**src/rtl/color_classify.sv**
```systemverilog
// color_classify
//   Classifies raw R/G/B sensor counts as NONE, RED, GREEN, BLUE or DARK.
//   The class is debounced over PERSIST agreeing samples. The block then
//   drives the legacy per-colour valid flags, a class code, a one-cycle
//   change pulse and a GRB word for a WS2812 LED driver.
//
// Ports
//   sys_clk     in   system clock, rising edge
//   sys_rst_n   in   asynchronous active-low reset
//   in_valid    in   sample present on r/g/b_data
//   in_ready    out  block can accept a sample (high only in S_IDLE)
//   r_data      in   red channel count   [DATA_W-1:0]
//   g_data      in   green channel count [DATA_W-1:0]
//   b_data      in   blue channel count  [DATA_W-1:0]
//   class_code  out  0 NONE, 1 RED, 2 GREEN, 3 BLUE, 4 DARK
//   class_chg   out  one-cycle pulse when class_code changes
//   r_valid     out  class_code == RED
//   g_valid     out  class_code == GREEN
//   b_valid     out  class_code == BLUE
//   led_grb     out  {G,R,B} colour word
module color_classify #(
  parameter int         DATA_W  = 16,
  parameter int         MARGIN  = 64,
  parameter int         DARK_TH = 100,
  parameter int         PERSIST = 4,
  parameter logic [7:0] BRIGHT  = 8'h20
) (
  input  logic              sys_clk,
  input  logic              sys_rst_n,
  input  logic              in_valid,
  output logic              in_ready,
  input  logic [DATA_W-1:0] r_data,
  input  logic [DATA_W-1:0] g_data,
  input  logic [DATA_W-1:0] b_data,
  output logic [2:0]        class_code,
  output logic              class_chg,
  output logic              r_valid,
  output logic              g_valid,
  output logic              b_valid,
  output logic [23:0]       led_grb
);

  localparam int              CNT_W    = $clog2(PERSIST + 1);
  localparam logic [CNT_W-1:0] CNT_MAX = CNT_W'(PERSIST);
  localparam logic [CNT_W-1:0] CNT_ONE = CNT_W'(1);
  localparam logic [DATA_W:0] MARGIN_X = (DATA_W + 1)'(MARGIN);
  localparam logic [DATA_W-1:0] DARK_X = DATA_W'(DARK_TH);
  localparam logic [7:0]      DIM      = BRIGHT >> 2;

  typedef enum logic [2:0] {
    C_NONE  = 3'd0,
    C_RED   = 3'd1,
    C_GREEN = 3'd2,
    C_BLUE  = 3'd3,
    C_DARK  = 3'd4
  } cls_t;

  typedef enum logic [1:0] {
    S_IDLE,
    S_CMP,
    S_UPD
  } state_t;

  state_t            state;
  state_t            state_nxt;
  logic [DATA_W-1:0] r_q;
  logic [DATA_W-1:0] g_q;
  logic [DATA_W-1:0] b_q;
  cls_t              cand_comb;
  cls_t              cand_q;
  cls_t              pending;
  cls_t              class_q;
  logic [CNT_W-1:0]  count;
  logic [CNT_W-1:0]  count_nxt;
  logic              fire;

  function automatic logic [23:0] led_for(input cls_t c);
    case (c)
      C_RED:   led_for = {8'h00, BRIGHT, 8'h00};
      C_GREEN: led_for = {BRIGHT, 8'h00, 8'h00};
      C_BLUE:  led_for = {8'h00, 8'h00, BRIGHT};
      C_DARK:  led_for = {DIM, DIM, DIM};
      default: led_for = 24'h000000;
    endcase
  endfunction

  always_ff @(posedge sys_clk or negedge sys_rst_n) begin
    if (!sys_rst_n) state <= S_IDLE;
    else            state <= state_nxt;
  end

  always_comb begin
    state_nxt = state;
    in_ready  = 1'b0;
    case (state)
      S_IDLE: begin
        in_ready = 1'b1;
        if (in_valid) state_nxt = S_CMP;
      end
      S_CMP:   state_nxt = S_UPD;
      S_UPD:   state_nxt = S_IDLE;
      default: state_nxt = S_IDLE;
    endcase
  end

  // Sample capture; later changes on the input bus are ignored.
  always_ff @(posedge sys_clk or negedge sys_rst_n) begin
    if (!sys_rst_n) begin
      r_q <= '0;
      g_q <= '0;
      b_q <= '0;
    end else if (state == S_IDLE && in_valid) begin
      r_q <= r_data;
      g_q <= g_data;
      b_q <= b_data;
    end
  end

  // Margin sums use one extra bit so a bright channel plus MARGIN never
  // wraps around and lets a smaller channel win.
  always_comb begin
    logic [DATA_W:0] rx, gx, bx;
    rx = {1'b0, r_q};
    gx = {1'b0, g_q};
    bx = {1'b0, b_q};
    cand_comb = C_NONE;
    if (r_q < DARK_X && g_q < DARK_X && b_q < DARK_X)
      cand_comb = C_DARK;
    else if (rx > gx + MARGIN_X && rx > bx + MARGIN_X)
      cand_comb = C_RED;
    else if (gx > rx + MARGIN_X && gx > bx + MARGIN_X)
      cand_comb = C_GREEN;
    else if (bx > rx + MARGIN_X && bx > gx + MARGIN_X)
      cand_comb = C_BLUE;
  end

  always_ff @(posedge sys_clk or negedge sys_rst_n) begin
    if (!sys_rst_n)          cand_q <= C_NONE;
    else if (state == S_CMP) cand_q <= cand_comb;
  end

  // Run length of identical candidates, saturating at PERSIST so a long
  // run cannot produce a second change pulse.
  always_comb begin
    count_nxt = CNT_ONE;
    if (cand_q == pending)
      count_nxt = (count == CNT_MAX) ? CNT_MAX : count + CNT_ONE;
    fire = (count_nxt == CNT_MAX) && (cand_q != class_q);
  end

  always_ff @(posedge sys_clk or negedge sys_rst_n) begin
    if (!sys_rst_n) begin
      pending   <= C_NONE;
      count     <= '0;
      class_q   <= C_NONE;
      class_chg <= 1'b0;
      r_valid   <= 1'b0;
      g_valid   <= 1'b0;
      b_valid   <= 1'b0;
      led_grb   <= 24'h000000;
    end else begin
      class_chg <= 1'b0;
      if (state == S_UPD) begin
        pending <= cand_q;
        count   <= count_nxt;
        if (fire) begin
          class_q   <= cand_q;
          class_chg <= 1'b1;
          r_valid   <= (cand_q == C_RED);
          g_valid   <= (cand_q == C_GREEN);
          b_valid   <= (cand_q == C_BLUE);
          led_grb   <= led_for(cand_q);
        end
      end
    end
  end

  assign class_code = class_q;

endmodule

```
**config.mk**
```make
export PLATFORM = asap7
export DESIGN_NAME = color_classify
export DESIGN_NICKNAME = d
export VERILOG_FILES = /design/src/rtl/color_classify.sv
export SDC_FILE = /design/constraint.sdc
export NUM_CORES = 1
export LEC_CHECK = 0
export BUFFER_PORTS_ARGS = -buffer_cell BUFx4_ASAP7_75t_R
export CORE_UTILIZATION = 50
export CORNER = WC
export DETAILED_ROUTE_END_ITERATION = 8
export PLACE_DENSITY = 0.74
export SLEW_MARGIN = 20
export SYNTH_ARGS = -nofsm -noshare
export SYNTH_HDL_FRONTEND = slang
export SYNTH_SLANG_ARGS = --single-unit
```
**constraint.sdc**
```tcl
# times in ps, capacitances in fF
create_clock -name sys_clk -period 640 [get_ports sys_clk]
set_input_delay 192 -clock sys_clk [delete_from_list [all_inputs] [get_ports sys_clk]]
set_output_delay 192 -clock sys_clk [all_outputs]
set_load 10 [all_outputs]
```
==> flow_results.org, run 1 <==
** Routing
- In this run the remaining antenna-violating nets after routing total 0.
- Number of iterations in the first detailed-routing pass :: 4
- In the routed design, unresolved DRC markers number 0.
- After detailed routing, the number of vias per cell comes to 7.29.
- Dividing the detail-routed wire length by the instance count gives 2.05 um.
- Drt total wl :: 2.10 mm
- The routed layout has 7,497 vias.
- In this run, the number of DRC markers left after iteration 0 of detailed routing was 168.

** Clock network
- Post-CTS repair changed the size of 0 cells.
- Clock tree from TritonCTS :: built
- No sink is reached through more buffers than the 2 on the longest clock path.
- In this run, post-CTS hold repair placed 0 buffers.
- Total CTS buffers :: 9
- Clock sink total :: 67
- Once the clock tree was built, the setup fixing pass inserted 0 buffers.
- After clock tree synthesis, the clock-pin slew on the worst setup and hold paths is 34 ps.
- The clock tree synthesis step divided the H-tree into 3 levels.
- Root buf cell :: BUFx4
- Insertion delay to the later sink of the worst-skew pair :: 97 ps

** Critical path
- Critical Path, Cell by Cell :: OR5x1 > OR3x1 > XNOR2x2 > OR2x2 > MAJx2 > AND3x1 > OR5x1 > AOI211x1 > AO221x1
- In this design, the critical path's most frequently occurring cell is OR5x1.
- STA classifies the critical path endpoint as a flip-flop.
- Delay of the slowest cell on the worst path :: 112 ps
- STA puts the critical path data required time at 705 ps.
- Setup Crit Path Kind :: reg -> reg
- Arrival time of data at the critical path endpoint :: 675 ps
- Slowest stage cell on the critical path :: OR5x1
- Startpoint class of the critical path :: flip-flop
- Crit path max fanout :: 6

** Synthesis
- Post-Syn Area :: 98.7 um2
- A synthesized cell averages 0.123 um2.
- Sequential area share after synthesis :: 0.257
- Most common cell in the synthesized netlist :: BUFx2
- Of the post-synthesis cell area, the dominant cell type holds 0.257.
- By count the netlist is led by BUFx2 (86), AO21x1 (84), INVx1 (73).
- Ys async rst share :: 1.00
- For this run, the number of Yosys warnings is 1.
- The synthesized design spends more area on one cell type than any other, namely DFFASRHQNx1.
- By area the synthesized netlist is led by DFFASRHQNx1 (26%), XNOR2x2 (8.0%), AO21x1 (7.4%).
- After synthesis the netlist holds a flip-flop and latch count of 67.
- Yosys cell types :: 42
- Most used DFF post-synth :: DFFASRHQNx1
- Counting every instance in the synthesized netlist gives 803.

** STA
- Setup repair after global routing left no endpoint under its margin.
- The number of max-slew violations in the final report came to 0.
- Setup violations remaining at the end of the flow were counted as 0.
- In the finished design, the share of the clock period the worst path needs comes to 0.952.
- Final critical path time including I/O delays and setup :: 609 ps
- Adding up every negative setup slack in the final design gives 0 ps.
- Timing would allow up to 1.64 GHz.
- Across all hold checks on the routed design, the worst slack comes to 100 ps.
- Number of hold-slack violations in the final timing report :: 0
- The clock arrives with 8.49 ps of skew.
- Crit path setup slack, layout :: 30.7 ps
- Measured against its own limit, the worst slew margin works out to 0.319.
- Slew @ Worst Pin :: 218 ps

** Placement
- Buffers placed on the I/O ports in this run total 64.
- At the placement stage, the worst setup path has a slack of 34.7 ps.
- The HPWL after detailed placement is 1.65 mm.
- Final weighted congestion in routability-driven placement :: 0.611
- After detailed placement, the design holds a cell count of 1,013.

** Final layout
- Fraction of layout instances using a drive strength above 1 :: 0.357
- Area growth syn-to-layout :: 12.1%
- Area of all sequential standard cells :: 25.4 um2
- Non-filler instance count after layout :: 1,028
- Multi-input gate area :: 63.0 um2
- The filler cells instantiated in the layout total 1,067.
- Antenna Cells :: 0
- Final layout net count :: 974

** Floorplan
- The floorplan step set the die width to 16.0 um.
- Cell row count :: 51
- The initial utilization of the core area, before any placement, comes to 0.512.
- The floorplan step defined a die boundary enclosing 258 um2.
- Number of I/O pins :: 83
- The die is 16.0 um tall.
- The region available for standard cell placement spans 193 um2.

** Power
- PD cells :: 6120 nW/um2
- In this run the static leakage power is 1090 nW.
- IR analysis of the VDD net gives a maximum drop of 1790 uV.

** GRT
- First-pass GRT wire length :: 3.29 mm
- For this run, the total global-route usage over all layers was measured as 0.0984.
- Via count of the first global-routing pass :: 6,695
- Remaining global-route overflow :: 0
- Entering global routing, the biggest net connects 59 pins.

** Min path
- The min-delay analysis places its worst path in the category reg -> reg.

** Job
- The tool flagged a number of max-cap violations equal to 0.

** Status
- The run finished with clean final reports.
==> registers in the layout, indices dropped and copies added (netlist names) <==
name	count
b_q	16
r_valid	1
led_grb	1
class_chg	1
g_q	16
count	3
r_q	16
class_code	3
b_valid	1
state	2
g_valid	1
pending	3
cand_q	3
==> worst max-delay path, delay by kind of cell (launching register included) <==
family                     cells  cell delay, ps
and+or+nand+nor                5             313
DFF                            1              97
AOI/OAI and AO/OA              2              66
xor gates and xnor gates       1              53
adders and majority gates      1              50
==> power by group <==
group / switching (W) / total, W / leakage [nW] / internal, W
Clock: 0.0000375 / 0.0000715 / 29.0 / 0.0000340
Combinational: 0.000218 / 0.000454 / 908 / 0.000234
Sequential: 0.0000342 / 0.000151 / 152 / 0.000117
Total: 0.000290 / 0.000677 / 1090 / 0.000385
==> layout by cell type, fill, tap and decap left out, drive strengths merged, types with 5 or more instances in the layout <==
master and instances:
NOR3 7, MAJ 19, OR4 15, OA222 5, XNOR2 49, AO22 6, AND4 19, NAND2 25
AO32 7, AND3 38, NOR2 69, BUF 129, OR5 9, OA211 16, AOI22 6, OAI22 5
TIELO 18, DFFASRHQN 67, XOR2 27, OAI21 16, TIEHI 67, AO221 12, OR2 13, AND2 36
AO21 84, OR3 28, AOI21 10, NAND3 7, OA21 24, INV 76
==> path summary, 6_finish.rpt <==
path | endpoint | depth (start not counted) | slack [ps] | from
worst max-delay path | cand_q[0] | 9 | 31 | b_q[10]
worst min-delay path | count[0] | 1 | 100 | count[0]
worst max register to register | cand_q[0] | 9 | 31 | b_q[10]
worst min register to register | count[0] | 1 | 100 | count[0]
max in group asynchronous | g_q[8] | 2 | 378 | sys_rst_n
min in group asynchronous | g_q[11] | 1 | 134 | sys_rst_n
==> routing by layer <==
layer | part of all wire | wire length (um) | GRT usage | up-vias
M7 | 0 | 0 | 0 | -
M6 | 0 | 0 | 0 | 0
M5 | 0.025 | 53 | 0.0234 | 0
M4 | 0.12 | 252 | 0.0266 | 53
M3 | 0.47 | 987 | 0.187 | 499
M2 | 0.38 | 809 | 0.243 | 4036
M1 | - | - | - | 2909
==> logic make-up (layout without fill, tap and decap cells) <==
kind of cell / Yosys count / in the layout / share of synthesized area
AO/OA/AOI/OAI: 203 / 203 / 0.229
XOR/XNOR: 76 / 76 / 0.124
adder cells (fa/ha/maj): 20 / 20 / 0.0273
buffers and inverters: 165 / 205 / 0.103
flip-flops: 67 / 67 / 0.257
other: 2 / 85 / 0.000887
AND/OR/NAND/NOR: 270 / 270 / 0.259
==> metrics by stage <==
step           power [W]  cell area [um2]   util
2_1_floorplan   0.000551              102      -
3_3_place_gp    0.000601              109  0.565
3_5_place_dp    0.000603              109  0.565
4_1_cts         0.000675              111  0.574
5_1_grt         0.000702              111  0.574
6_report        0.000677              111  0.574
==> layout make-up <==
class / instances / area share
Inverter: 73 / 0.0290
Sequential cell: 67 / 0.230
Multi-Input combinational cell: 569 / 0.570
Clock buffer: 12 / 0.0131
Tap cell: 102 / 0.0269
Tie cell: 85 / 0.0336
Timing Repair Buffer: 117 / 0.0956
Clock inverter: 3 / 0.00237
Note: power is estimated with default switching activity, not from simulation.
==> inputs of run 2 (changes only) <==
- PLACE_DENSITY: 0.74 -> 0.71
==> flow_results.org, run 2 (same netlist as run 1, synthesis figures left out) <==
** Clock network
- After clock tree synthesis, the repair step resized 0 gates.
- The tree is rooted in a BUFx4.
- Buffers added to address setup during post-CTS repair amount to 0.
- In this run, post-CTS hold repair placed 0 buffers.
- Clock sink total :: 67
- The clock passes through at most 2 buffers.
- Clock tree from TritonCTS :: built
- In this run, CTS created clock tree buffers numbering 9.
- Insertion delay to the later sink of the worst-skew pair :: 94 ps
- After clock tree synthesis, the clock-pin slew on the worst setup and hold paths is 35 ps.
- CTS built an H-tree with a depth of 3.

** Routing
- Routed M3 length :: 988 um
- For this run, design rule violations remaining after detail routing come to 0.
- Average routed wire per standard cell :: 2.05 um
- Drt total wl :: 2.11 mm
- Detailed routing inserted a total of 7,554 vias.
- M4 wirelength from detailed routing :: 226 um
- Signal routing reaches up to M5.
- Post-DR vias/cell :: 7.36
- ANT nets after route :: 0
- The detailed router finished its first iteration with 203 violations.
- Wl on M2 :: 835 um
- The first detailed-routing pass ran for 4 iterations.

** Final layout
- Final layout net count :: 972
- Area growth syn-to-layout :: 12.1%
- Leaving out fill and tap cells, the most frequent cell in the layout is AO21x1.
- The multi-input combinational cells in the finished layout cover a total of 63.0 um2.
- Antenna Cells :: 0
- Fraction of layout instances using a drive strength above 1 :: 0.357
- Fill cells in the final layout number 1,083.
- Largest regs :: b_q x16, g_q x16, r_q x16
- In the layout the commonest cells are AO21x1 (84), BUFx4 (73), INVx1 (72).
- In the final layout, flip-flops and latches occupy 25.4 um2.

** Status
- The run finished with clean final reports.

** STA
- The number of hold violations in the final report is 0.
- Slew @ Worst Pin :: 220 ps
- Max Clk Rate :: 1.63 GHz
- The clock arrives with 7.93 ps of skew.
- Headroom to the max-slew limit came out at 0.311.
- Final total negative setup slack :: 0 ps
- RSZ-0062 raised after global routing :: false
- Fin Hold WS :: 102 ps
- Setup violations remaining at the end of the flow were counted as 0.
- Fin crit share :: 0.959
- The number of max-slew violations in the final report is 0.
- Final critical path time including I/O delays and setup :: 614 ps

** GRT
- The number of global-route vias before repair came to 6,655.
- In the global route stage, overall resource usage came out at 0.0986.
- Remaining global-route overflow :: 0
- The first global-routing pass estimated 3.33 mm of wire.
- Entering global routing, the biggest net connects 60 pins.

** Floorplan
- Cell row count :: 51
- Die Outline Area :: 258 um2
- Core area :: 193 um2
- During I/O placement, the number of pins put on the boundary was 83.
- From left edge to right edge, the die measures 16.0 um.
- In this run the vertical extent of the chip is 16.0 um.
- Initial Utilization :: 0.512

** Power
- Comb power frac :: 0.665
- In this run the static leakage power is 1090 nW.
- In this run the power density over the cells is 6160 nW/um2.
- The worst-case IR drop observed on VDD is 1800 uV.
- Of the total power, the share spent switching nets is 0.427.
- Summed over all nets, the switching power comes to 0.000291 W.
- Sequential fraction of design power :: 0.223
- The share of total power dissipated in the clock network is 0.112.
- Internal power comes to 0.000389 W.

** Critical path
- Startpoint class of the critical path :: flip-flop
- Of all nets on the critical path, the largest fanout is 18.
- Slowest stage cell on the critical path :: DFFASRHQNx1
- Required time at the endpoint of the critical path :: 704 ps
- Crit end category :: flip-flop
- The number of buffers and inverters on the critical path is 1.
- Walking the worst path, the cells encountered are BUFx2 > OR4x1 > XOR2x2 > NAND2x1 > AND3x1 > AND4x1 > AO221x1 > AO22x1 > AND4x1 > AO221x1.
- Arrival time of data at the critical path endpoint :: 678 ps
- The critical path is of the reg -> reg type.
- In this design, the largest share of critical-path delay is due to simple AND/OR/NAND/NOR gates.
- For this run, the slowest stage of the critical path takes 96 ps.

** Job
- The tool flagged a number of max-cap violations equal to 0.

** Placement
- At the end of routability-driven placement, the weighted congestion stood at 0.599.
- During placement, the flow inserted port buffers numbering 64.
- The wire-length estimate of the detail-placed layout is 1.66 mm.

** Min path
- Worst hold path class :: reg -> reg
[run 2: layout make-up]
type | count | area share
clock inverters | 4 | 0.00316
well taps | 102 | 0.0269
clock buffers | 12 | 0.0138
inverters | 73 | 0.0290
multi-input cells | 569 | 0.569
flip-flops and latches | 67 | 0.230
repair buffers | 115 | 0.0945
tie cells | 85 | 0.0336
[run 2: worst paths after layout]
check	startpoint	endpoint	slack [ps]	cells after the start
min in group asynchronous	sys_rst_n	g_q[11]	139	1
min reg2reg	count[0]	count[0]	102	1
max	r_q[7]	cand_q[0]	26	10
max in group asynchronous	sys_rst_n	r_q[9]	367	2
max reg2reg	r_q[7]	cand_q[0]	26	10
min	count[0]	count[0]	102	1
[run 2: through the flow]
stage | setup slack (ps) | std cells | cell area, um2 | power [W] | utilization
detailed placement | 36.5 | 1011 | 109 | 0.000604 | 0.565
finish | 26.0 | 1027 | 111 | 0.000681 | 0.574
floorplan | 11.8 | 886 | 102 | 0.000551 | -
global placement | 38.6 | 1011 | 109 | 0.000602 | 0.565
global route | 8.14 | 1027 | 111 | 0.000707 | 0.574
CTS | 30.8 | 1027 | 111 | 0.000680 | 0.574
[run 2: power groups by stage]
stage | clock network [W] | registers [W] | logic, W
final | 0.0000761 | 0.000152 | 0.000453
after global routing | 0.0000808 | 0.000154 | 0.000472
after CTS | 0.0000776 | 0.000151 | 0.000451
after detailed placement | 0 | 0.000154 | 0.000450
after global placement | 0 | 0.000154 | 0.000448
after floorplan | 0 | 0.000137 | 0.000414
[run 2: layer usage]
layer | vias up | GRT usage
M7 | - | 0
M6 | 0 | 0
M5 | 0 | 0.0232
M4 | 56 | 0.0246
M3 | 490 | 0.187
M2 | 4102 | 0.247
M1 | 2906 | -
